**config.mk**
```make
export PLATFORM = asap7
export DESIGN_NAME = vec_alu_sequencer_flat
export DESIGN_NICKNAME = d
export VERILOG_FILES = /design/src/rtl/vec_alu_sequencer_if.sv /design/src/rtl/vec_alu_sequencer.sv /design/src/flat_wrapper.sv
export SDC_FILE = /design/constraint.sdc
export NUM_CORES = 1
export LEC_CHECK = 0
export BUFFER_PORTS_ARGS = -buffer_cell BUFx4_ASAP7_75t_R
export CORE_UTILIZATION = 30
export CORNER = TC
export DETAILED_ROUTE_END_ITERATION = 7
export PLACE_DENSITY = 0.61
export RECOVER_POWER = 25
export SLEW_MARGIN = 20
export SYNTH_ARGS = -nofsm -noshare
export SYNTH_HDL_FRONTEND = slang
export SYNTH_SLANG_ARGS = --single-unit
```
**constraint.sdc**
```tcl
# times in ps, capacitances in fF
create_clock -name clk_i -period 360 [get_ports clk_i]
set_input_delay 72 -clock clk_i [delete_from_list [all_inputs] [get_ports clk_i]]
set_output_delay 72 -clock clk_i [all_outputs]
set_load 1 [all_outputs]
```
**src/rtl/vec_alu_sequencer_if.sv**
```systemverilog
// rtl/vec_alu_sequencer_if.sv - instruction, operand, ALU and writeback signals of the lane ALU sequencer
// master is the sequencer side; slave is operand fetch / ALU / VRF side.
interface vec_alu_sequencer_if #(
  parameter int DATA_WIDTH = 32,
  parameter int MAX_VL     = 32
);
  localparam int IDX_W = $clog2(MAX_VL);

  logic                  instr_valid_i;
  logic                  instr_ready_o;
  logic [6:0]            instr_op_i;
  logic [IDX_W:0]        instr_vl_i;

  logic                  op_valid_i;
  logic                  op_ready_o;
  logic [DATA_WIDTH-1:0] op_a_i;
  logic [DATA_WIDTH-1:0] op_b_i;
  logic [DATA_WIDTH-1:0] op_c_i;
  logic                  op_mask_i;

  logic                  alu_valid_o;
  logic                  alu_mask_en_o;
  logic [DATA_WIDTH-1:0] alu_a_o;
  logic [DATA_WIDTH-1:0] alu_b_o;
  logic [DATA_WIDTH-1:0] alu_c_o;
  logic [6:0]            alu_op_o;
  logic [DATA_WIDTH-1:0] alu_q_i;

  logic                  wb_valid_o;
  logic                  wb_we_o;
  logic [IDX_W-1:0]      wb_idx_o;
  logic [DATA_WIDTH-1:0] wb_data_o;

  logic                  done_o;
  logic                  err_o;

  modport master (
    input  instr_valid_i, instr_op_i, instr_vl_i,
    input  op_valid_i, op_a_i, op_b_i, op_c_i, op_mask_i,
    input  alu_q_i,
    output instr_ready_o, op_ready_o,
    output alu_valid_o, alu_mask_en_o, alu_a_o, alu_b_o, alu_c_o, alu_op_o,
    output wb_valid_o, wb_we_o, wb_idx_o, wb_data_o,
    output done_o, err_o
  );

  modport slave (
    output instr_valid_i, instr_op_i, instr_vl_i,
    output op_valid_i, op_a_i, op_b_i, op_c_i, op_mask_i,
    output alu_q_i,
    input  instr_ready_o, op_ready_o,
    input  alu_valid_o, alu_mask_en_o, alu_a_o, alu_b_o, alu_c_o, alu_op_o,
    input  wb_valid_o, wb_we_o, wb_idx_o, wb_data_o,
    input  done_o, err_o
  );
endinterface

```
**src/rtl/vec_alu_sequencer.sv**
```systemverilog
// rtl/vec_alu_sequencer.sv - vector instruction sequencer driving the lane ALU and VRF writeback
// Issues one operand beat per cycle, tracks multiplier latency with a tag pipe, retires with done_o.
module vec_alu_sequencer #(
  parameter int DATA_WIDTH = 32,
  parameter int PIPE_ST    = 5,
  parameter int MAX_VL     = 32
) (
  input logic                 clk_i,
  input logic                 resetn_i,
  vec_alu_sequencer_if.master bus
);
  localparam int IDX_W = $clog2(MAX_VL);
  localparam int L     = PIPE_ST - 1;
  localparam int DC_W  = (L > 1) ? $clog2(L) : 1;

  localparam logic [DC_W-1:0]  DRAIN_LAST = DC_W'(L - 1);
  localparam logic [IDX_W:0]   VL_MAX     = (IDX_W + 1)'(MAX_VL);
  localparam logic [IDX_W:0]   ONE        = (IDX_W + 1)'(1);
  localparam logic [2:0]       CAT_MULT   = 3'd2;
  localparam logic [3:0]       F_MUL_LAST = 4'd7;
  localparam logic [3:0]       F_DIV_FIRST = 4'd8;
  localparam logic [3:0]       F_DIV_LAST = 4'd11;

  typedef enum logic [1:0] {S_IDLE, S_ISSUE, S_DRAIN, S_DONE} state_t;

  state_t              state;
  logic [IDX_W:0]      vl_q;
  logic [IDX_W:0]      elem_q;
  logic                mul_q;
  logic                div_q;
  logic [DC_W-1:0]     drain_cnt;
  logic [6:0]          alu_op_q;
  logic                instr_ready_q;
  logic                op_ready_q;
  logic                done_q;
  logic                err_q;
  logic                wb_valid_q;
  logic                wb_we_q;
  logic [IDX_W-1:0]    wb_idx_q;
  logic [DATA_WIDTH-1:0] wb_data_q;

  logic [L-1:0]        tag_v;
  logic [L-1:0]        tag_m;
  logic [IDX_W-1:0]    tag_idx [L];

  logic                dec_mul;
  logic                dec_div;
  logic [IDX_W:0]      vl_clamped;
  logic                accept;
  logic                last_beat;
  logic                mul_active;

  always_comb begin
    dec_mul    = 1'b0;
    dec_div    = 1'b0;
    if (bus.instr_op_i[2:0] == CAT_MULT) begin
      dec_mul = bus.instr_op_i[6:3] <= F_MUL_LAST;
      dec_div = (bus.instr_op_i[6:3] >= F_DIV_FIRST) && (bus.instr_op_i[6:3] <= F_DIV_LAST);
    end
    vl_clamped = (bus.instr_vl_i > VL_MAX) ? VL_MAX : bus.instr_vl_i;
  end

  assign accept     = op_ready_q & bus.op_valid_i;
  assign last_beat  = accept && ((elem_q + ONE) == vl_q);
  // MUL class keeps the multiplier enabled through bubbles and drain so its pipe never stalls
  assign mul_active = mul_q && (op_ready_q || (state == S_DRAIN));

  assign bus.alu_valid_o   = mul_active | (~mul_q & accept);
  assign bus.alu_mask_en_o = mul_active | (~mul_q & accept & bus.op_mask_i);
  assign bus.alu_a_o       = accept ? bus.op_a_i : '0;
  assign bus.alu_b_o       = accept ? bus.op_b_i : '0;
  assign bus.alu_c_o       = accept ? bus.op_c_i : '0;
  assign bus.alu_op_o      = alu_op_q;

  assign bus.instr_ready_o = instr_ready_q;
  assign bus.op_ready_o    = op_ready_q;
  assign bus.wb_valid_o    = wb_valid_q;
  assign bus.wb_we_o       = wb_we_q;
  assign bus.wb_idx_o      = wb_idx_q;
  assign bus.wb_data_o     = wb_data_q;
  assign bus.done_o        = done_q;
  assign bus.err_o         = err_q;

  always_ff @(posedge clk_i) begin
    if (!resetn_i) begin
      state         <= S_IDLE;
      vl_q          <= '0;
      elem_q        <= '0;
      mul_q         <= 1'b0;
      div_q         <= 1'b0;
      drain_cnt     <= '0;
      alu_op_q      <= '0;
      instr_ready_q <= 1'b1;
      op_ready_q    <= 1'b0;
      done_q        <= 1'b0;
      err_q         <= 1'b0;
      wb_valid_q    <= 1'b0;
      wb_we_q       <= 1'b0;
      wb_idx_q      <= '0;
      wb_data_q     <= '0;
      tag_v         <= '0;
      tag_m         <= '0;
      for (int i = 0; i < L; i++) tag_idx[i] <= '0;
    end else begin
      done_q     <= 1'b0;
      err_q      <= 1'b0;
      wb_valid_q <= 1'b0;
      wb_we_q    <= 1'b0;
      wb_idx_q   <= '0;
      wb_data_q  <= '0;

      // Writeback: ALU class on the accept cycle, MUL class when a tag leaves the pipe
      if (!mul_q && accept) begin
        wb_valid_q <= 1'b1;
        wb_we_q    <= bus.op_mask_i;
        wb_idx_q   <= elem_q[IDX_W-1:0];
        wb_data_q  <= bus.alu_q_i;
      end else if (mul_q && tag_v[L-1]) begin
        wb_valid_q <= 1'b1;
        wb_we_q    <= tag_m[L-1];
        wb_idx_q   <= tag_idx[L-1];
        wb_data_q  <= bus.alu_q_i;
      end

      if (mul_active) begin
        for (int i = L - 1; i > 0; i--) begin
          tag_v[i]   <= tag_v[i-1];
          tag_m[i]   <= tag_m[i-1];
          tag_idx[i] <= tag_idx[i-1];
        end
        tag_v[0]   <= accept;
        tag_m[0]   <= bus.op_mask_i;
        tag_idx[0] <= elem_q[IDX_W-1:0];
      end

      if (accept) elem_q <= elem_q + ONE;

      case (state)
        S_IDLE: begin
          if (bus.instr_valid_i) begin
            state         <= S_ISSUE;
            instr_ready_q <= 1'b0;
            alu_op_q      <= bus.instr_op_i;
            vl_q          <= vl_clamped;
            elem_q        <= '0;
            mul_q         <= dec_mul;
            div_q         <= dec_div;
            op_ready_q    <= (vl_clamped != '0) && !dec_div;
          end
        end
        S_ISSUE: begin
          // Empty or rejected instructions spend one ISSUE cycle without offering op_ready
          if ((vl_q == '0) || div_q) begin
            state    <= S_DONE;
            done_q   <= 1'b1;
            err_q    <= div_q;
            alu_op_q <= '0;
          end else if (last_beat) begin
            op_ready_q <= 1'b0;
            if (mul_q) begin
              state     <= S_DRAIN;
              drain_cnt <= '0;
            end else begin
              state    <= S_DONE;
              done_q   <= 1'b1;
              alu_op_q <= '0;
            end
          end
        end
        S_DRAIN: begin
          if (drain_cnt == DRAIN_LAST) begin
            state    <= S_DONE;
            done_q   <= 1'b1;
            alu_op_q <= '0;
          end else begin
            drain_cnt <= drain_cnt + 1'b1;
          end
        end
        S_DONE: begin
          state         <= S_IDLE;
          instr_ready_q <= 1'b1;
        end
        default: state <= S_IDLE;
      endcase
    end
  end
endmodule

```
**src/flat_wrapper.sv**
```systemverilog
// flat-port wrapper written by rule: the top's interface ports become plain ports
module vec_alu_sequencer_flat 
#(
  parameter int DATA_WIDTH = 32,
  parameter int PIPE_ST    = 5,
  parameter int MAX_VL     = 32
)
  (clk_i, resetn_i, bus_instr_valid_i, bus_instr_op_i, bus_instr_vl_i, bus_op_valid_i, bus_op_a_i, bus_op_b_i, bus_op_c_i, bus_op_mask_i, bus_alu_q_i, bus_instr_ready_o, bus_op_ready_o, bus_alu_valid_o, bus_alu_mask_en_o, bus_alu_a_o, bus_alu_b_o, bus_alu_c_o, bus_alu_op_o, bus_wb_valid_o, bus_wb_we_o, bus_wb_idx_o, bus_wb_data_o, bus_done_o, bus_err_o);
  vec_alu_sequencer_if #(.DATA_WIDTH(DATA_WIDTH), .MAX_VL(MAX_VL)) bus_i ();
  input logic clk_i;
  input logic resetn_i;
  input wire logic [$bits(bus_i.instr_valid_i)-1:0] bus_instr_valid_i;
  input wire logic [$bits(bus_i.instr_op_i)-1:0] bus_instr_op_i;
  input wire logic [$bits(bus_i.instr_vl_i)-1:0] bus_instr_vl_i;
  input wire logic [$bits(bus_i.op_valid_i)-1:0] bus_op_valid_i;
  input wire logic [$bits(bus_i.op_a_i)-1:0] bus_op_a_i;
  input wire logic [$bits(bus_i.op_b_i)-1:0] bus_op_b_i;
  input wire logic [$bits(bus_i.op_c_i)-1:0] bus_op_c_i;
  input wire logic [$bits(bus_i.op_mask_i)-1:0] bus_op_mask_i;
  input wire logic [$bits(bus_i.alu_q_i)-1:0] bus_alu_q_i;
  output wire logic [$bits(bus_i.instr_ready_o)-1:0] bus_instr_ready_o;
  output wire logic [$bits(bus_i.op_ready_o)-1:0] bus_op_ready_o;
  output wire logic [$bits(bus_i.alu_valid_o)-1:0] bus_alu_valid_o;
  output wire logic [$bits(bus_i.alu_mask_en_o)-1:0] bus_alu_mask_en_o;
  output wire logic [$bits(bus_i.alu_a_o)-1:0] bus_alu_a_o;
  output wire logic [$bits(bus_i.alu_b_o)-1:0] bus_alu_b_o;
  output wire logic [$bits(bus_i.alu_c_o)-1:0] bus_alu_c_o;
  output wire logic [$bits(bus_i.alu_op_o)-1:0] bus_alu_op_o;
  output wire logic [$bits(bus_i.wb_valid_o)-1:0] bus_wb_valid_o;
  output wire logic [$bits(bus_i.wb_we_o)-1:0] bus_wb_we_o;
  output wire logic [$bits(bus_i.wb_idx_o)-1:0] bus_wb_idx_o;
  output wire logic [$bits(bus_i.wb_data_o)-1:0] bus_wb_data_o;
  output wire logic [$bits(bus_i.done_o)-1:0] bus_done_o;
  output wire logic [$bits(bus_i.err_o)-1:0] bus_err_o;
  assign bus_i.instr_valid_i = bus_instr_valid_i;
  assign bus_i.instr_op_i = bus_instr_op_i;
  assign bus_i.instr_vl_i = bus_instr_vl_i;
  assign bus_i.op_valid_i = bus_op_valid_i;
  assign bus_i.op_a_i = bus_op_a_i;
  assign bus_i.op_b_i = bus_op_b_i;
  assign bus_i.op_c_i = bus_op_c_i;
  assign bus_i.op_mask_i = bus_op_mask_i;
  assign bus_i.alu_q_i = bus_alu_q_i;
  assign bus_instr_ready_o = bus_i.instr_ready_o;
  assign bus_op_ready_o = bus_i.op_ready_o;
  assign bus_alu_valid_o = bus_i.alu_valid_o;
  assign bus_alu_mask_en_o = bus_i.alu_mask_en_o;
  assign bus_alu_a_o = bus_i.alu_a_o;
  assign bus_alu_b_o = bus_i.alu_b_o;
  assign bus_alu_c_o = bus_i.alu_c_o;
  assign bus_alu_op_o = bus_i.alu_op_o;
  assign bus_wb_valid_o = bus_i.wb_valid_o;
  assign bus_wb_we_o = bus_i.wb_we_o;
  assign bus_wb_idx_o = bus_i.wb_idx_o;
  assign bus_wb_data_o = bus_i.wb_data_o;
  assign bus_done_o = bus_i.done_o;
  assign bus_err_o = bus_i.err_o;
  vec_alu_sequencer #(.DATA_WIDTH(DATA_WIDTH), .PIPE_ST(PIPE_ST), .MAX_VL(MAX_VL)) u_core (.clk_i(clk_i), .resetn_i(resetn_i), .bus(bus_i));
endmodule
```
==> flow_metrics.py, run 1 <==
metrics = {
    "min_path": {
        "min-delay-start": "bus_alu_q_i[23]",
        "worst_hold_path_type": "input port to register",
    },
    "clock_network": {
        "cts-root-buf": "BUFx4",
        "clock_path_buffers": 2,
        "htree_num_levels": 3,
        "cts_made_buffers": 9,
        "cts.clk_slew.worst_paths_ps": 27,
        "clock_tree_from_tritoncts": "built",
        "tritoncts_num_sinks": 96,
        "worstSkewPairLatency_ps": 66,
    },
    "pwr": {
        "p_total_mw": 0.7438,
        "leakage_nw": 111.6,
        "vdd_ir_drop_max_mv": 2.627,
        "switching_share_pct": 27.87,
        "comb_power_share_pct": 30.0,
        "pwr-share-seq_pct": 46.7,
        "power.switching_mw": 0.2073,
        "clock_power_share_pct": 23.3,
        "intPower_mw": 0.5364,
        "powerDensity_nw_per_um2": 7439,
    },
    "sta": {
        "timing.slew.headroom_pct": 55.57,
        "timing.fmax_ghz": 2.892,
        "timing.final.max_slew_violations": 0,
        "worst_slew_pin_slew_ps": 142.2,
        "grt_setup_unrepaired": "no",
        "finalClockSkew_ps": 4.431,
        "post_route_clock_period_utilization_pct": 96.05,
        "final-hold-violation-count": 0,
        "timing.final.crit_period_ps": 345.8,
        "worst_hold_slack_ps": 29.96,
        "finalSetupTns_ps": 0,
        "final-setup-viol-count": 0,
    },
    "placed_design": {
        "place_hpwl_um": 1436,
        "gp_congestion": 0.5756,
        "port-buffer-count": 293,
    },
    "synthesis": {
        "yosysMostFrequentCell": "AND3x1",
        "synth_area_leader_cell": "DFFHQNx1",
        "syn_area_sq_um": 67.39,
        "ys_seq_area_share_pct": 41.54,
        "mappedNetlistNets": 696,
        "asyncSetResetFlopFracSynth_pct": 0,
        "count_of_different_cell_masters_after_synthesis": 33,
        "yosys-top-cells-area": "DFFHQNx1 42%, AND3x1 14%, NAND2x1 6.9%",
        "synth.yosys.warnings": 1,
        "ys_top_cells_by_count": "106 x AND3x1, 96 x DFFHQNx1, 88 x INVx1",
        "synth.ff_latch_count": 96,
        "syn_area_per_cell_sq_um": 0.1225,
        "synthFlopType": "DFFHQNx1",
        "synth.top_cell.area_share_pct": 41.54,
        "syn_inst": 550,
    },
    "floorplan": {
        "floorplan.initialDensity_pct": 30.34,
        "fp-row-count": 55,
        "floorplan.die_area_sq_um": 288.6,
        "fp.coreArea_sq_um": 222.1,
        "i_o_pin_total": 294,
        "die_w_um": 16.99,
        "dieHeight_um": 16.99,
    },
    "routing": {
        "drt_pre_antenna_iters": 4,
        "drt_wl_total_um": 1821,
        "post_drt_wl_per_cell_um": 1.941,
        "via_count": 5680,
        "antenna_left": 0,
        "drt_iter0_drc": 162,
        "detail_route.vias_per_cell": 6.055,
        "post-route-drc-count": 0,
    },
    "layout": {
        "drive_gt1_share_pct": 51.09,
        "antennaDiodeCount": 0,
        "layout.nets": 970,
        "final_core_utilization_pct": 45.01,
        "fillerInstances": 1173,
        "layout-area-overhead-vs-synth_pct": 48.38,
    },
    "setup_path": {
        "timing.critical_path.arrival_ps": 274,
        "crit_path_end_kind": "output pin",
        "crit_required_ps": 288,
        "critPathKind": "register to output pin",
        "crit_path_start_kind": "register",
        "critPathMaxFanout": 27,
        "startpoint_of_the_lowest_slack_register_to_register_path": "u_core.elem_q[3]",
        "cp-startpoint": "u_core.bus.op_ready_o",
    },
    "global_route": {
        "track_usage_pct": 7.365,
        "grt_start_max_net_pins": 91,
        "globalRoute.totalOverflow": 0,
        "grt_pass1_wl_um": 2721,
        "grt_pass1_vias": 5359,
    },
    "run_status": {
        "run_status": "completed",
    },
    "flow_run": {
        "maxcap_viol_count": 0,
    },
}
-- metal layers --
metal  vias up  global-route usage, %  wire length (um)
M7           -                      0                 0
M6           0                      0                 0
M5           0                  3.860               199
M4         221                  3.905               195
M3         390                  13.53               802
M2        2734                  15.14               624
M1        2335                      -                 -
-- flip-flops by register name (all words and copies together), names as in the netlist, 4 cells and up --
| name | count |
|---|---|
| u_core.bus.alu_op_o | 7 |
| u_core.tag_m | 4 |
| u_core.tag_v | 4 |
| u_core.vl_q | 6 |
| u_core.bus.wb_idx_o | 5 |
| u_core.tag_idx | 20 |
| u_core.bus.wb_data_o | 32 |
| u_core.elem_q | 6 |
-- timing repair --
item,4_1_cts,5_1_grt
hold buffers,0,0
setup buffers,1,1
pin swaps,0,12
gates resized for setup,1,1
endpoints found under the setup margin,42,59
-- critical path, cell delays in order, from the launching register on --
cell	delay, ps
DFFHQNx1	61
INVx2	15
BUFx3	22
BUFx3	43
AND3x1	38
BUFx4	26
-- kinds of logic after synthesis --
family	count (synthesis)	share of synthesized area (%)
AND/OR/NAND/NOR	235	31.41
buffers and inverters	131	11.10
flip-flops	96	41.54
AO/OA/AOI/OAI	78	13.52
XOR/XNOR	10	2.423
-- path summary, 6_finish.rpt --
| kind | end | slack, ps | cells past startpoint |
|---|---|---|---|
| max | bus_alu_b_o[25] | 14 | 5 |
| min | u_core.bus.wb_data_o[23] | 30 | 2 |
| max reg2reg | u_core.state[0] | 29 | 6 |
| min reg2reg | u_core.bus.err_o | 66 | 2 |
-- through the flow --
step,worst slack [ps],instance area [sq um],std cells
4_1_cts,7.871,99.96,937
3_3_place_gp,34.22,98.27,921
6_report,14.21,99.99,938
3_5_place_dp,33.76,98.27,921
5_1_grt,1.256,99.99,938
2_1_floorplan,48.32,67.39,550
-- cell usage in the layout, fill, tap and decap left out, types with 2 or more instances in the layout --
cell type and instances:
BUFx4 302, AND3x1 106, DFFHQNx1 96, INVx1 88, NAND2x1 53, AND2x2 43, OA211x2 33, OAI21x1 10
AO21x1 9, BUFx3 9, XNOR2x2 8, OR3x1 8, NOR2x1 7, AO32x1 7, OAI22x1 7, OA21x2 7
OR4x1 7, OR2x2 5, AOI21x1 3, BUFx4f 2, BUFx10 2, INVx3 2
-- cell type report --
| type | instances | area (sq um) | share of cell area, % |
|---|---|---|---|
| Tap cell | 110 | 3.208 | 3.208 |
| Multi-Input combinational cell | 323 | 31.83 | 31.83 |
| Inverter | 89 | 3.907 | 3.908 |
| Clock buffer | 13 | 1.429 | 1.429 |
| Sequential cell | 96 | 27.99 | 28.00 |
| Timing Repair Buffer | 305 | 31.48 | 31.48 |
| Clock inverter | 2 | 0.1458 | 0.1458 |
-- power by group through the flow --
| stage | clock network (mW) | registers (mW) | logic [mW] |
|---|---|---|---|
| 4_1_cts | 0.178 | 0.348 | 0.224 |
| 3_3_place_gp | 0 | 0.362 | 0.222 |
| 3_5_place_dp | 0 | 0.362 | 0.221 |
| 6_report | 0.173 | 0.348 | 0.223 |
| 2_1_floorplan | 0 | 0.360 | 0.124 |
| 5_1_grt | 0.187 | 0.348 | 0.234 |
No activity file was read; power rests on OpenSTA's default activity.
==> run 2, diff against run 1 <==
CELL_PAD_IN_SITES_DETAIL_PLACEMENT = 1   (was not set)
CELL_PAD_IN_SITES_GLOBAL_PLACEMENT = 1   (was not set)
PLACE_DENSITY = 0.78   (was 0.61)
==> run 2 against run 1 <==
  * Sequential share of layout area down 0.22 points
  * Register-to-register slack worse by 4 ps
  * Critical path depth unchanged
  * Setup slack better by 2.0 ps
  * Combinational power about the same
  * Cell area up 0.80%
  * Largest power group unchanged
  * Non-clock buffer count up 1
  * Cell count up 0.21%
  * Routed wire length up 7.6%
==> flow_metrics.py, run 2 (synthesis gave the netlist of run 1 again) <==
metrics = {
    "floorplan": {
        "fp-row-count": 55,
        "die_w_um": 16.99,
        "i_o_pin_total": 294,
        "fp.coreArea_sq_um": 222.1,
        "floorplan.die_area_sq_um": 288.6,
        "floorplan.initialDensity_pct": 30.34,
        "dieHeight_um": 16.99,
    },
    "setup_path": {
        "critPathKind": "register to output pin",
        "crit_chain": "INVx1 -> NAND2x2 -> AO21x1 -> NAND2x1 -> BUFx4",
        "timing.critical_path.arrival_ps": 272,
        "crit_path_start_kind": "register",
        "cp_top_family": "flip-flops",
        "crit_required_ps": 288,
        "crit_path_top_delay_cell": "DFFHQNx1",
        "cpPeakStageDelay_ps": 68,
        "worst-path-buf-inv": 2,
        "critPathMaxFanout": 5,
        "crit_path_end_kind": "output pin",
    },
    "clock_network": {
        "tritoncts_num_sinks": 96,
        "cts.clk_slew.worst_paths_ps": 30,
        "clock_tree_from_tritoncts": "built",
        "htree_num_levels": 3,
        "cts-root-buf": "BUFx4",
        "clock_path_buffers": 2,
        "cts_made_buffers": 9,
        "postCtsHoldBufs": 0,
        "worstSkewPairLatency_ps": 67,
    },
    "layout": {
        "layout-area-overhead-vs-synth_pct": 49.57,
        "multiInputGateArea_sq_um": 31.89,
        "drive_gt1_share_pct": 51.33,
        "fillerInstances": 1497,
        "mostFrequentLayoutCell": "BUFx4",
        "antennaDiodeCount": 0,
        "largest_reg_flops": 32,
        "most-common-layout-cells": "302 x BUFx4, 106 x AND3x1, 96 x DFFHQNx1",
        "layout.nets": 971,
        "layout.area.seq_sq_um": 27.99,
        "final_core_utilization_pct": 45.38,
    },
    "routing": {
        "via_count": 5808,
        "drt_iter0_drc": 121,
        "drt_wl_total_um": 1960,
        "post-route-drc-count": 0,
        "post_drt_wl_per_cell_um": 2.085,
        "antenna_left": 0,
        "drt_pre_antenna_iters": 4,
        "detail_route.vias_per_cell": 6.179,
    },
    "pwr": {
        "intPower_mw": 0.5982,
        "vdd_ir_drop_max_mv": 2.833,
        "comb_power_share_pct": 27.4,
        "powerDensity_nw_per_um2": 8107,
        "power.switching_mw": 0.2187,
        "clock_power_share_pct": 30.1,
        "pwr-share-seq_pct": 42.6,
        "switching_share_pct": 26.77,
        "p_total_mw": 0.8171,
        "leakage_nw": 113.0,
    },
    "sta": {
        "final-setup-viol-count": 0,
        "timing.slew.headroom_pct": 70.51,
        "grt_setup_unrepaired": "no",
        "timing.final.max_slew_violations": 0,
        "worst_hold_slack_ps": 27.78,
        "post_route_clock_period_utilization_pct": 95.50,
        "finalClockSkew_ps": 5.166,
        "finalSetupTns_ps": 0,
        "final-hold-violation-count": 0,
        "worst_slew_pin_slew_ps": 94.36,
        "timing.final.crit_period_ps": 343.8,
        "timing.fmax_ghz": 2.909,
    },
    "min_path": {
        "worst_hold_path_type": "input port to register",
    },
    "placed_design": {
        "place_hpwl_um": 1605,
        "port-buffer-count": 293,
        "gp_congestion": 0.5988,
    },
    "global_route": {
        "grt_start_max_net_pins": 60,
        "globalRoute.totalOverflow": 0,
        "grt_pass1_wl_um": 2956,
        "grt_pass1_vias": 5813,
        "track_usage_pct": 8.041,
    },
    "flow_run": {
        "maxcap_viol_count": 0,
    },
    "run_status": {
        "run_status": "completed",
    },
}
[run 2: cell types whose count changed in the layout (fill, tap and decap cells not counted), moves of 2 or more]
cell | previous run | this run
INVx5 | 0 | 2
BUFx24 | 1 | 3
BUFx10 | 2 | 0
BUFx4f | 2 | 0
BUFx6f | 1 | 3
[run 2: what timing repair did]
| item | 4_1_cts | 5_1_grt |
|---|---|---|
| endpoints found under the setup margin | 45 | 61 |
| resized for setup | 2 | 3 |
| hold endpoints to repair | 0 | 0 |
| setup buffers | 0 | 2 |
[run 2: path summary, 6_finish.rpt]
path	startpoint	to	slack [ps]	depth (start not counted)
worst min-delay path	bus_alu_q_i[2]	u_core.bus.wb_data_o[2]	28	2
worst max-delay path	u_core.state[1]	bus_alu_valid_o	16	5
worst min register to register	u_core.tag_idx[3][4]	u_core.bus.wb_idx_o[4]	67	2
worst max register to register	u_core.elem_q[0]	u_core.state[0]	25	6
[run 2: layout make-up]
type / instances / area share [%]
well taps: 110 / 3.182
multi-input cells: 323 / 31.64
repair buffers: 306 / 30.97
flip-flops and latches: 96 / 27.77
clock buffers: 13 / 2.286
inverters: 89 / 3.877
clock inverters: 3 / 0.2748
[run 2: through the flow]
stage / instance area (sq um) / setup WS, ps / instances
3_5_place_dp: 98.01 / 30.79 / 922
3_3_place_gp: 98.01 / 32.15 / 922
6_report: 100.8 / 16.22 / 940
4_1_cts: 100.6 / 1.163 / 938
2_1_floorplan: 67.39 / 48.32 / 550
5_1_grt: 100.8 / 2.350 / 940
[run 2: per-layer routing]
layer  wire length, um  vias to the layer above  track usage [%]
M4                 189                      241            3.850
M6                   0                        0                0
M5                 246                        0            5.328
M1                   -                     2338                -
M2                 687                     2858            16.55
M7                   0                        -                0
M3                 837                      371            14.25
[run 2: power groups by stage]
stage	registers [mW]	clock network, mW	logic, mW
final	0.348	0.246	0.224
after global routing	0.349	0.260	0.235
after CTS	0.348	0.251	0.223
after detailed placement	0.362	0	0.222
after global placement	0.362	0	0.221
after floorplan	0.360	0	0.124
==> run 3, diff against run 2 <==
PLACE_DENSITY = not set   (was 0.78)
PLACE_DENSITY_LB_ADDON = 0.1   (was not set)
RECOVER_POWER = not set   (was 25)
==> run 3 against run 2 <==
  * The run now ends with negative setup slack unresolved
  * Non-clock buffer count down 1
  * Setup slack worse by 24 ps
  * First-iteration DRC count up 25%
  * Critical path depth down 1
  * Clock skew down 0.17 ps
  * Combinational power about the same
  * Total power down 5.4%
  * Maximum frequency down 6.4%
  * Clock-buffer cell count down 1
  * Global-route usage up 0.21 points
  * Sequential share of layout area up 0.069 points
  * Hold slack worse by 1.2 ps
  * Highest routed layer unchanged
==> flow_metrics.py, run 3 (synthesis gave the netlist of run 1 again) <==
metrics = {
    "run_status": {
        "run_status": "finished with violations",
        "violated_checks": "negative setup slack",
    },
    "global_route": {
        "use_m3_pct": 16.33,
        "grt_start_max_net_pins": 98,
        "grt_use_m4_pct": 3.616,
        "grt_pass1_wl_um": 3028,
        "globalRoute.totalOverflow": 0,
        "track_usage_pct": 8.249,
        "grt_pass1_vias": 5801,
        "groute.layer.m2.usage_pct": 17.16,
        "global_route.peak_usage_layer": "M2",
    },
    "setup_path": {
        "worst_setup_path_endpoint": "bus_alu_b_o[17]",
        "startpoint_of_the_lowest_slack_register_to_register_path": "u_core.elem_q[0]",
        "timing.critical_path.arrival_ps": 295,
        "crit_required_ps": 288,
        "reg2regPathDepth": 6,
        "rrSetupSlack_ps": 30,
        "critPathKind": "register to output pin",
        "crit_path_start_kind": "register",
        "rr_endpoint": "u_core.state[0]",
        "crit_path_end_kind": "output pin",
        "cp-startpoint": "u_core.bus.op_ready_o",
        "critPathMaxFanout": 97,
    },
    "floorplan": {
        "floorplan.die_area_sq_um": 288.6,
        "dieHeight_um": 16.99,
        "fp.coreArea_sq_um": 222.1,
        "die_w_um": 16.99,
        "i_o_pin_total": 294,
        "fp-row-count": 55,
        "floorplan.initialDensity_pct": 30.34,
    },
    "clock_network": {
        "cts_made_buffers": 9,
        "cts.clk_slew.worst_paths_ps": 31,
        "postCtsHoldBufs": 0,
        "cts-root-buf": "BUFx4",
        "tritoncts_num_sinks": 96,
        "clock_tree_from_tritoncts": "built",
        "worstSkewPairLatency_ps": 67,
        "clock_path_buffers": 2,
        "htree_num_levels": 3,
    },
    "layout": {
        "most-common-layout-cells": "302 x BUFx4, 106 x AND3x1, 96 x DFFHQNx1",
        "layout-area-overhead-vs-synth_pct": 49.20,
        "mostFrequentLayoutCell": "BUFx4",
        "drive_gt1_share_pct": 51.27,
        "largest_reg_flops": 32,
        "antennaDiodeCount": 0,
        "fillerInstances": 1481,
        "layout.nets": 970,
    },
    "routing": {
        "post-route-drc-count": 0,
        "detail_route.vias_per_cell": 6.164,
        "drt_pre_antenna_iters": 3,
        "antenna_left": 0,
        "via_count": 5788,
        "post_drt_wl_per_cell_um": 2.162,
        "drt_wl_total_um": 2030,
        "drt_iter0_drc": 151,
    },
    "pwr": {
        "p_total_mw": 0.7733,
        "vdd_ir_drop_max_mv": 2.322,
        "leakage_nw": 112.4,
        "powerDensity_nw_per_um2": 7691,
    },
    "sta": {
        "finalClockSkew_ps": 5.000,
        "final_critical_path_setup_slack_ps": -7.418,
        "timing.final.max_slew_violations": 0,
        "worst_hold_slack_ps": 26.55,
        "timing.final.crit_period_ps": 367.4,
        "post_route_clock_period_utilization_pct": 102.1,
        "worst_slew_pin_slew_ps": 141.1,
        "final-hold-violation-count": 0,
        "timing.fmax_ghz": 2.722,
        "timing.slew.headroom_pct": 55.90,
        "final-setup-viol-count": 29,
    },
    "placed_design": {
        "port-buffer-count": 293,
        "gp_congestion": 0.5702,
        "place_hpwl_um": 1636,
        "place_ws_ps": 28.70,
    },
    "min_path": {
        "worst_hold_path_type": "input port to register",
        "timing.hold.worst_path_depth": 2,
    },
    "flow_run": {
        "maxcap_viol_count": 0,
    },
}
-- run 3: cell count changes in the layout (fill, tap and decap cells not counted), sizes merged --
cell     previous run  this run
BUF               319       317
CKINVDC             0         1
-- run 3: metrics by stage --
step / cell area (sq um) / setup TNS [ps] / util (%) / cells
finish: 100.5 / -139.9 / 45.26 / 939
global route: 100.5 / -7.343 / 45.26 / 939
CTS: 100.2 / 0 / 45.09 / 936
detailed placement: 97.95 / 0 / 44.10 / 920
global placement: 97.95 / 0 / 44.10 / 920
floorplan: 67.39 / 0 / - / 550
-- run 3: cell type report --
class / instances / area (sq um) / area share, %
Multi-Input combinational cell: 323 / 31.97 / 31.80
Timing Repair Buffer: 305 / 31.30 / 31.13
Sequential cell: 96 / 27.99 / 27.84
Inverter: 89 / 3.907 / 3.886
Tap cell: 110 / 3.208 / 3.190
Clock buffer: 12 / 1.443 / 1.436
Clock inverter: 4 / 0.7144 / 0.7106
-- run 3: worst min-delay path by stage --
stage / start / end
after detailed placement: u_core.bus.alu_op_o[5] / u_core.bus.alu_op_o[5]
after global placement: u_core.bus.alu_op_o[2] / u_core.bus.alu_op_o[2]
after CTS: bus_alu_q_i[13] / u_core.bus.wb_data_o[13]
after floorplan: u_core.div_q / u_core.bus.err_o
final: bus_alu_q_i[20] / u_core.bus.wb_data_o[20]
after global routing: bus_alu_q_i[13] / u_core.bus.wb_data_o[13]
-- run 3: metal layers --
layer  vias up  wire length (um)
M1        2335                 -
M2        2903               733
M3         384               912
M4         166               235
M5           0               148
M6           0                 0
M7           -                 0
-- run 3: worst max-delay path: stages, from the launching register on --
cell	delay, ps
DFFHQNx1	62
INVx2	23
BUFx16f	30
AND3x1	44
BUFx4	25
-- run 3: what timing repair did --
action / 4_1_cts / 5_1_grt
endpoints found under the setup margin: 5 / 89
pin swaps: 0 / 11
setup buffers: 0 / 3
resized for setup: 1 / 2
-- run 3: where the power goes --
group | switching, mW | leakage (nW) | total (mW) | internal [mW]
Sequential | 0.00977 | 21.1 | 0.348 | 0.338
Combinational | 0.0981 | 88.7 | 0.225 | 0.127
Clock | 0.118 | 2.49 | 0.200 | 0.0826
Total | 0.226 | 112 | 0.773 | 0.547
